**src/rtl/fetch_stage.sv**
```systemverilog
// fetch_stage: PC owner issuing 1-cycle-latency imem reads into a 2-entry {instr, pc} queue for decode.
module fetch_stage #(
  parameter int WORD = 32,
  parameter logic [WORD-1:0] RESET_PC = '0,
  parameter int DEPTH = 2
) (
  input  logic            clk,
  input  logic            rst_n,
  output logic            imem_req,
  output logic [WORD-1:0] imem_addr,
  input  logic [WORD-1:0] imem_rdata,
  input  logic            redirect_valid,
  input  logic [WORD-1:0] redirect_pc,
  input  logic            halt,
  output logic            out_valid,
  input  logic            out_ready,
  output logic [WORD-1:0] out_instr,
  output logic [WORD-1:0] out_pc,
  output logic            halted
);
  localparam logic [2:0] DEPTH_W = 3'(DEPTH);
  logic [WORD-1:0] pc, inflight_pc, redir_pc;
  logic [WORD-1:0] q_instr [2];
  logic [WORD-1:0] q_pc [2];
  logic [1:0] count;
  logic [2:0] occ;
  logic inflight, rd, wr, pop, push, issue;
  always_comb begin
    redir_pc = {redirect_pc[WORD-1:2], 2'b00};
    out_valid = count != 2'd0;
    pop = out_valid & out_ready;
    push = inflight & !redirect_valid;
    occ = {1'b0, count} + {2'b0, inflight} - {2'b0, pop};
    issue = rst_n & !halt & (redirect_valid | (occ < DEPTH_W));
    imem_req = issue;
    imem_addr = redirect_valid ? redir_pc : pc;
    halted = rst_n & halt & (count == 2'd0) & !inflight;
    out_instr = q_instr[rd];
    out_pc = q_pc[rd];
  end
  // A redirect drops the queue and any arriving response, then restarts from the aligned target.
  always_ff @(posedge clk or negedge rst_n)
    if (!rst_n) begin
      pc <= RESET_PC;
      inflight <= 1'b0;
      inflight_pc <= '0;
      count <= 2'd0;
      rd <= 1'b0;
      wr <= 1'b0;
      q_instr <= '{default: '0};
      q_pc <= '{default: '0};
    end else if (redirect_valid) begin
      count <= 2'd0;
      rd <= 1'b0;
      wr <= 1'b0;
      inflight <= issue;
      inflight_pc <= redir_pc;
      pc <= issue ? redir_pc + WORD'(4) : redir_pc;
    end else begin
      if (push) begin
        q_instr[wr] <= imem_rdata;
        q_pc[wr] <= inflight_pc;
        wr <= ~wr;
      end
      if (pop) rd <= ~rd;
      count <= count + {1'b0, push} - {1'b0, pop};
      inflight <= issue;
      if (issue) begin
        inflight_pc <= pc;
        pc <= pc + WORD'(4);
      end
    end
endmodule

```
**config.mk**
```make
export PLATFORM = asap7
export DESIGN_NAME = fetch_stage
export DESIGN_NICKNAME = d
export VERILOG_FILES = /design/src/rtl/fetch_stage.sv
export SDC_FILE = /design/constraint.sdc
export NUM_CORES = 1
export LEC_CHECK = 0
export BUFFER_PORTS_ARGS = -buffer_cell BUFx2_ASAP7_75t_R
export CAP_MARGIN = 20
export CELL_PAD_IN_SITES_DETAIL_PLACEMENT = 2
export CELL_PAD_IN_SITES_GLOBAL_PLACEMENT = 2
export CORE_MARGIN = 2.5
export CORE_UTILIZATION = 40
export CORNER = BC
export CTS_BUF_LIST = BUFx2_ASAP7_75t_R
export DETAILED_ROUTE_END_ITERATION = 8
export HOLD_SLACK_MARGIN = 2.0
export PLACE_DENSITY = 0.91
export SYNTH_ARGS = -nofsm -noshare
export SYNTH_HDL_FRONTEND = slang
export SYNTH_SLANG_ARGS = --single-unit
```
**constraint.sdc**
```tcl
# times in ps, capacitances in fF
create_clock -name clk -period 280 [get_ports clk]
set_input_delay 56 -clock clk [delete_from_list [all_inputs] [get_ports clk]]
set_output_delay 56 -clock clk [all_outputs]
set_load 2 [all_outputs]
```
==> results.toml, run 1 <==
[worst_setup_path]
crit_family = "buffers and inverters"
critPathMaxStageDelay_ps = 48
path_max_fanout = 8
cp-start-kind = "flip-flop"
path_buf_inv = 4
critPathRequiredTime_ps = 224
slowest_stage = "DFFASRHQNx1"
cpMostUsedCell = "BUFx6f"
endpoint_kind = "output pin"
critical_path_arrival_ps = 222
criticalPathCategory = "flip-flop to output pin"
path_cells = "BUFx6f > BUFx6f > BUFx16f > NAND2x2 > OA21x2 > BUFx6f"

[run_status]
status = "finished clean"

[layout]
final_cell_mix = "DFFASRHQNx1 (192), TIEHIx1 (192), BUFx2 (185)"
n_fill_cell = 2468
seq_area_um2 = 72.8
final_nets = 1593
drive_gt1_frac = 0.414
post-route-util = 0.522
antenna_cells = 0
syn2layout_area_growth_pct = 28.5
multiInputGateArea_um2 = 76.4
fin_area_um2 = 199

[floorplanning]
initial_core_util = 0.406
coreArea_um2 = 382
die_h_um = 24.7
die_area_um2 = 610
rows = 72
io_pins = 168
die_x_um = 24.7

[power]
power.density_mw_per_mm2 = 16100
vdd_drop_max_mv = 5.10
power_w = 0.00322
p_leak_nw = 113

[timing]
drv_slew = 0
finalClockSkew_ps = 5.74
fin_crit_ps = 278
setup_tns_ps = 0
finalSetupViolations = 0
fin_crit_sh = 0.994
fin_ws_ps = 1.74
slew_headroom = 0.167
worst_pin_slew_ps = 267
rsz0062_at_grt = "true"
max_freq_mhz = 3590
final_hold_viol_count = 0

[synthesis]
synth_cell_types = 35
yosys_warnings = 1
ys_ff_latch = 192
ys.flop_type = "DFFASRHQNx1"
ys_seq_area_frac = 0.469
syn_inst = 1093
syn_area_um2 = 155
syn_area_per_cell_um2 = 0.142
synth-async-reset-ratio = 1.00

[routing]
vias = 12041
wl_m3_um = 2550
postRouteWirelength_um = 4880
dr.first_iter.drc_count = 226
viasPerCell = 7.16
m2_length_um = 1710
wl_m4_um = 468
wl_per_cell_um = 2.91
dr.pass1.iters = 4
postRouteAntennaNets = 0
drc = 0

[placed_design]
pre_cts_slack_ps = 14.2
numPortBuffers = 163
place.gp.congestion = 0.537
place_hpwl_um = 3010
dpl_cell_area_um2 = 179

[clock_network]
cts.path.max_buffers = 2
clk_pin_slew_ps = 39
numCtsBuffers = 17
clockRootBuffer = "BUFx2"
ctsHtreeMaxLevel = 4
cts_sinks = 192
clkLatencyLatePin_ps = 69
cts_tree = "built"

[grt]
grt_use_total = 0.0837
grt-ovfl-total = 0
grt_pass1_vias = 11133
grt_pass1_wl_um = 6510
grt_max_degree = 121

[worst_hold_path]
hold_path.class = "primary input to flip-flop"

[run]
maxCapViolCount = 0
==> final cells by class <==
| cell class | count | share of cell area |
|---|---|---|
| tie cells | 194 | 0.0425 |
| repair buffers | 298 | 0.152 |
| flip-flops and latches | 192 | 0.365 |
| clock buffers | 17 | 0.00621 |
| inverters | 79 | 0.0175 |
| multi-input cells | 742 | 0.383 |
| clock inverters | 15 | 0.0128 |
| well taps | 144 | 0.0210 |
==> what timing repair did <==
| action | CTS | global route |
|---|---|---|
| gates cloned | 2 | 13 |
| pin swaps | 4 | 29 |
| hold endpoints to repair | 69 | 52 |
| hold buffers | 34 | 28 |
| setup endpoints to repair | 56 | 65 |
| gates resized for setup | 9 | 161 |
| setup buffers | 6 | 13 |
==> final timing paths <==
path / from / endpoint / slack [ps] / depth (start not counted)
min in group asynchronous: rst_n / pc[15]$_DFFE_PN0P_ / 13 / 3
hold / removal: redirect_pc[9] / pc[9]$_DFFE_PN0P_ / 10 / 3
setup / recovery: rd$_DFFE_PN0P_ / out_instr[0] / 2 / 6
max in group asynchronous: rst_n / q_instr[27]$_DFFE_PN0P_ / 53 / 4
setup reg to reg: pc[6]$_DFFE_PN0P_ / pc[17]$_DFFE_PN0P_ / 15 / 6
hold reg to reg: q_pc[60]$_DFFE_PN0P_ / q_pc[60]$_DFFE_PN0P_ / 41 / 1
==> state kept, by name, summed over array words and instances, names as in the netlist <==
| signal | count |
|---|---|
| q_instr | 64 |
| q_pc | 62 |
| inflight_pc | 31 |
| pc | 30 |
| count | 2 |
| inflight | 1 |
| rd | 1 |
| wr | 1 |
==> cells in the mapped netlist, drive strengths merged, types with 2 or more instances <==
cell type | instances | area [um2]
NOR2 | 67 | 5.86
AOI211 | 7 | 1.22
OR3 | 23 | 2.01
AOI221 | 2 | 0.408
OR2 | 10 | 0.875
OR5 | 5 | 0.583
AND5 | 4 | 0.467
INV | 79 | 3.47
OAI21 | 12 | 1.40
AND3 | 51 | 4.46
OA22 | 3 | 0.437
DFFASRHQN | 192 | 72.8
AO221 | 4 | 0.583
XNOR2 | 14 | 2.25
AND4 | 17 | 1.74
AND2 | 56 | 4.90
AO21 | 109 | 9.54
XOR2 | 14 | 2.25
NAND2 | 136 | 11.9
AOI21 | 37 | 4.32
OA211 | 9 | 1.05
NOR3 | 2 | 0.321
OA21 | 143 | 14.6
OR4 | 12 | 1.22
BUF | 78 | 5.73
==> layer usage <==
metal,track usage,vias up
M1,-,4327
M2,0.181,6938
M3,0.173,653
M4,0.0304,121
M7,0,-
M6,0,0
M5,0.0224,2
==> worst register-to-register path, stage delays in order (launching register included) <==
cell	delay (ps)
DFFASRHQNx1	49
OR4x1	38
OR5x1	52
OR4x1	41
OR5x1	35
AO32x1	25
AOI211x1	10
==> per-stage QoR <==
step / cells / hold slack (ps)
after floorplan: 1285 / 38.4
after global placement: 1554 / 39.6
after detailed placement: 1554 / 39.9
after CTS: 1628 / 3.02
after global routing: 1681 / 0.800
final: 1681 / 10.3
==> power breakdown <==
part | internal [W] | switching (W) | leakage, nW
Combinational | 0.000695 | 0.000559 | 88.5
Sequential | 0.00121 | 0.000196 | 22.7
Clock | 0.000134 | 0.000420 | 1.91
Total | 0.00204 | 0.00117 | 113
==> kinds of logic after synthesis <==
logic type,Yosys count,share of synthesized area
XOR/XNOR,28,0.0289
AND/OR/NAND/NOR,384,0.222
AO/OA/AOI/OAI,330,0.220
flip-flops,192,0.469
buffers and inverters,157,0.0593
other,2,0.000564
No activity file was read; power rests on OpenSTA's default activity.
==> run 2: changes to the inputs <==
ABC_AREA = 1   (was not set)
==> run 2 against run 1 <==
The flow now finishes with violations (negative setup slack). Setup slack got worse by 19 ps. Core utilization is 3.5 points lower. First-iteration DRC count grew 26%. Die area is 6.6% higher. Critical endpoint is now out_instr[14]. Wire length is 1.2% lower.
==> results.toml, run 2 <==
[run_status]
status = "finished, violations left"
failed_checks = "negative setup slack"

[timing]
whs_ps = 8.82
worst_pin_slew_ps = 224
finalSetupViolations = 17
rsz0062_at_grt = "true"
finalClockSkew_ps = 6.07
fin_ws_ps = -17.6
max_freq_mhz = 3360
fin_crit_sh = 1.06
final_hold_viol_count = 0
setup_tns_ps = -146
drv_slew = 0
fin_crit_ps = 298
slew_headroom = 0.299

[clock_network]
ctsHtreeMaxLevel = 4
numCtsBuffers = 17
clkLatencyLatePin_ps = 68
cts_tree = "built"
clk_pin_slew_ps = 38
cts.path.max_buffers = 2
cts_sinks = 192
clockRootBuffer = "BUFx2"

[synthesis]
yosysTopAreaCellShare = 0.433
synth.most_common_cell = "AO21x1"
ys_ff_latch = 192
synth_area_leaders = "DFFASRHQNx1 (43%), AO21x1 (13%), NOR2x1 (12%), NAND2x1 (6.6%), OAI21x1 (4.6%)"
syn_area_um2 = 168
syn_inst = 1267
ys_seq_area_frac = 0.433
netlist_top_cells_count = "AO21x1 (242), NOR2x1 (225), DFFASRHQNx1 (192), NAND2x1 (127), INVx1 (109)"
yosys_warnings = 1
syn_area_per_cell_um2 = 0.133
ys.flop_type = "DFFASRHQNx1"
synth-async-reset-ratio = 1.00
synth_area_leader_cell = "DFFASRHQNx1"
synth_cell_types = 35

[placed_design]
place_hpwl_um = 3350
place.gp.congestion = 0.580
numPortBuffers = 163

[layout]
final_nets = 1719
syn2layout_area_growth_pct = 19.9
mostFrequentLayoutCell = "AO21x1"
top_register = "q_instr"
largestRegisters = "q_instr x64, q_pc x62, inflight_pc x31"
final_cell_mix = "AO21x1 (241), BUFx2 (201), NOR2x1 (197)"
n_fill_cell = 2743
largest_reg_flops = 64
drive_gt1_frac = 0.252
antenna_cells = 0

[routing]
top_layer_used = "M5"
wl_per_cell_um = 2.66
dr.pass1.iters = 4
viasPerCell = 7.04
postRouteWirelength_um = 4830
vias = 12772
postRouteAntennaNets = 0
wl_m3_um = 2500
drc = 0
dr.first_iter.drc_count = 284
m2_length_um = 1740
wl_m4_um = 430

[floorplanning]
rows = 75
coreArea_um2 = 413
die_x_um = 25.5
initial_core_util = 0.407
die_area_um2 = 650
io_pins = 168
die_h_um = 25.5

[worst_setup_path]
reg2regPathDepth = 13
slowest_stage = "DFFASRHQNx1"
timing.reg2reg.setup_slack_ps = 5
critical_path_arrival_ps = 242
path_cells = "BUFx3 > BUFx16f > NOR2x1 > AO21x1 > BUFx2"
path_buf_inv = 3
cp.depth = 5
crit_family = "buffers and inverters"
criticalPathCategory = "flip-flop to output pin"
endpoint_kind = "output pin"
critPathRequiredTime_ps = 224
cp-start-kind = "flip-flop"
path_max_fanout = 43
critPathMaxStageDelay_ps = 49

[grt]
grt_pass1_vias = 12240
grt_max_degree = 104
grt_pass1_wl_um = 7130
grt-ovfl-total = 0
grt_use_total = 0.0867

[run]
maxCapViolCount = 0

[power]
power.density_mw_per_mm2 = 14900
vdd_drop_max_mv = 4.58
p_leak_nw = 96.8
power_w = 0.00301

[worst_hold_path]
hold_path.class = "primary input to flip-flop"
holdPathStages = 4
run 2: where the power goes:
part | switching, W | internal, W | leakage [nW] | total [W]
Sequential | 0.000202 | 0.00118 | 22.4 | 0.00138
Combinational | 0.000582 | 0.000543 | 72.9 | 0.00112
Clock | 0.000385 | 0.000120 | 1.58 | 0.000505
run 2: path summary, 6_finish.rpt:
kind                                                  start                           to
worst max-delay path                         rd$_DFFE_PN0P_                out_instr[14]
worst max register to register           inflight$_DFF_PN0_           pc[23]$_DFFE_PN0P_
max in group asynchronous                             rst_n      q_instr[20]$_DFFE_PN0P_
worst min register to register  inflight_pc[11]$_DFFE_PN0P_         q_pc[11]$_DFFE_PN0P_
min in group asynchronous                             rst_n  inflight_pc[21]$_DFFE_PN0P_
worst min-delay path                        redirect_pc[27]           pc[27]$_DFFE_PN0P_
run 2: routing by layer:
metal  vias to the layer above  GRT usage
M4                         119     0.0268
M3                         639      0.185
M2                        7334      0.186
M7                           -          0
M1                        4680          -
M5                           0     0.0222
M6                           0          0
run 2: final cells by class:
type / count / area (um2) / area share
clock buffer: 18 / 1.31 / 0.00651
clock inverter: 14 / 1.33 / 0.00659
inverter: 111 / 4.96 / 0.0246
multi-input combinational: 877 / 85.4 / 0.424
sequential: 192 / 72.8 / 0.361
tap: 150 / 4.37 / 0.0217
tie: 194 / 8.49 / 0.0421
timing repair buffer: 257 / 22.8 / 0.113
run 2: worst min-delay path, delay by kind of cell:
family,cells,cell delay (ps)
AND/OR/NAND/NOR,1,8
AO/OA/AOI/OAI,2,14
buffers and inverters,1,15
run 2: kinds of logic (layout without fill, tap and decap cells):
kind of cell / count (synthesis) / in the layout / synth area share
flops: 192 / 192 / 0.433
other cells: 2 / 194 / 0.000521
compound gates: 401 / 401 / 0.233
xor+xnor: 11 / 11 / 0.0105
buf+inv: 196 / 400 / 0.0685
simple gates: 465 / 465 / 0.254
run 2: stage by stage:
stage          utilization  setup WS [ps]  std cells  area [um2]
6_report             0.487          -17.6       1813         201
5_1_grt              0.487          -33.7       1813         201
4_1_cts              0.477          -4.61       1795         197
3_5_place_dp         0.461           17.4       1718         191
3_3_place_gp         0.461           21.0       1718         191
2_1_floorplan            -           64.8       1459         176
run 2: what timing repair did:
| item | 4_1_cts | 5_1_grt |
|---|---|---|
| pin swaps | 1 | 14 |
| setup buffers | 10 | 10 |
| hold buffers | 33 | 4 |
| resized for setup | 3 | 65 |
| endpoints found under the setup margin | 28 | 64 |
| cloned | 2 | 7 |
| endpoints found under the hold margin | 46 | 4 |
==> run 3: changes to the inputs <==
ABC_AREA = not set   (was 1)
CORE_MARGIN = not set   (was 2.5)
==> run 3 against run 2 <==
The flow still finishes with violations (negative setup slack). Sequential share of layout area is 1.8 points higher. Via count shrank 8.3%. Fmax increased by 6.3%.
==> results.toml, run 3 (synthesis gave the netlist of run 1 again) <==
[run_status]
status = "finished, violations left"
failed_checks = "negative setup slack"

[placed_design]
dpl_cell_area_um2 = 179
pre_cts_slack_ps = 7.12
place.gp.congestion = 0.547
numPortBuffers = 163
dpl.cell_count = 1561
place_hpwl_um = 2770

[routing]
vias = 11710
wl_m3_um = 2170
postRouteWirelength_um = 4200
dr.pass1.iters = 4
dr.first_iter.drc_count = 214
m2_length_um = 1580
viasPerCell = 7.09
wl_m4_um = 346
postRouteAntennaNets = 0
drc = 0
wl_per_cell_um = 2.55

[timing]
max_freq_mhz = 3570
finalClockSkew_ps = 5.87
setup_tns_ps = -0.102
final_hold_viol_count = 0
worst_pin_slew_ps = 250
finalSetupViolations = 1
fin_crit_sh = 1.00
fin_crit_ps = 280
drv_slew = 0
rsz0062_at_grt = "true"
fin_ws_ps = -0.102
slew_headroom = 0.220

[grt]
grt-ovfl-total = 0
grt_pass1_wl_um = 6190
grt_use_total = 0.102
grt_max_degree = 83
grt_pass1_vias = 11293

[worst_setup_path]
endpoint_kind = "output pin"
cp-start-kind = "flip-flop"
path_max_fanout = 5
critPathRequiredTime_ps = 224
reg2regPathDepth = 6
critical_path_arrival_ps = 224
criticalPathCategory = "flip-flop to output pin"

[layout]
fin_area_um2 = 192
largest_reg_flops = 64
syn2layout_area_growth_pct = 23.5
top_register = "q_instr"
final_nets = 1564
drive_gt1_frac = 0.393
final_cell_mix = "DFFASRHQNx1 (192), TIEHIx1 (192), BUFx2 (180)"
final-instance-count-excl-fill = 1651
antenna_cells = 0
largestRegisters = "q_instr x64, q_pc x62, inflight_pc x31"

[floorplanning]
coreArea_um2 = 382
initial_core_util = 0.406
rows = 72
die_x_um = 21.7
die_area_um2 = 471
io_pins = 168
die_h_um = 21.7

[clock_network]
cts_sinks = 192
clk_pin_slew_ps = 36
numCtsBuffers = 17
cts_tree = "built"
clockRootBuffer = "BUFx2"
clkLatencyLatePin_ps = 67
ctsHtreeMaxLevel = 4
cts.path.max_buffers = 2

[worst_hold_path]
holdPathStages = 3
hold_path.class = "primary input to flip-flop"

[power]
power.density_mw_per_mm2 = 15800
p_leak_nw = 104
power_w = 0.00303
vdd_drop_max_mv = 3.63

[run]
maxCapViolCount = 0
run 3: path summary, 6_finish.rpt:
check                                     start                           to  slack (ps)
max reg2reg                   pc[6]$_DFFE_PN0P_           pc[17]$_DFFE_PN0P_          14
max in group asynchronous                 rst_n  inflight_pc[30]$_DFFE_PN0P_         121
min in group asynchronous                 rst_n            pc[9]$_DFFE_PN0P_          13
min reg2reg                q_pc[51]$_DFFE_PN0P_         q_pc[51]$_DFFE_PN0P_          41
min                               imem_rdata[4]       q_instr[4]$_DFFE_PN0P_          12
max                              rd$_DFFE_PN0P_                   out_pc[12]        -0.1
run 3: what timing repair did:
action / 4_1_cts / 5_1_grt
setup buffers: 7 / 8
gates cloned: 2 / 8
endpoints found under the hold margin: 71 / 1
hold buffers: 34 / 1
gates resized for setup: 4 / 93
endpoints found under the setup margin: 39 / 65
pin swaps: 0 / 21
run 3: cell type report:
cell class	count	area [um2]
clock buffer	17	1.24
clock inverter	14	1.53
fill	2478	190
inverter	79	3.48
multi-input combinational	742	75.6
sequential	192	72.8
tap	144	4.20
tie	194	8.49
timing repair buffer	269	24.4
run 3: power breakdown:
group	leakage [nW]	total [W]	internal [W]	switching (W)
combinational	79.3	0.00113	0.000617	0.000516
sequential	22.7	0.00140	0.00121	0.000185
clock	1.53	0.000497	0.000116	0.000381
run 3: layer usage:
metal  share of wire  up-vias  GRT usage
M7                 0        -          0
M6                 0        0          0
M5             0.025        0     0.0246
M4             0.082      108     0.0259
M3              0.52      593      0.216
M2              0.38     6741      0.231
M1                 -     4268          -
run 3: worst max-delay path, stage by stage, from the launching register on:
cell and delay [ps]:
DFFASRHQNx1 49, BUFx6f 19, BUFx12f 15, BUFx12f 14, BUFx16f 17, NAND2x2 8
OA21x2 17, BUFx3 14
run 3: stage by stage:
stage                     hold WS, ps   util
after floorplan                  38.4      -
after global placement           39.6  0.468
after detailed placement         39.9  0.468
after CTS                        4.75  0.486
after global routing             3.12  0.502
final                            11.6  0.502
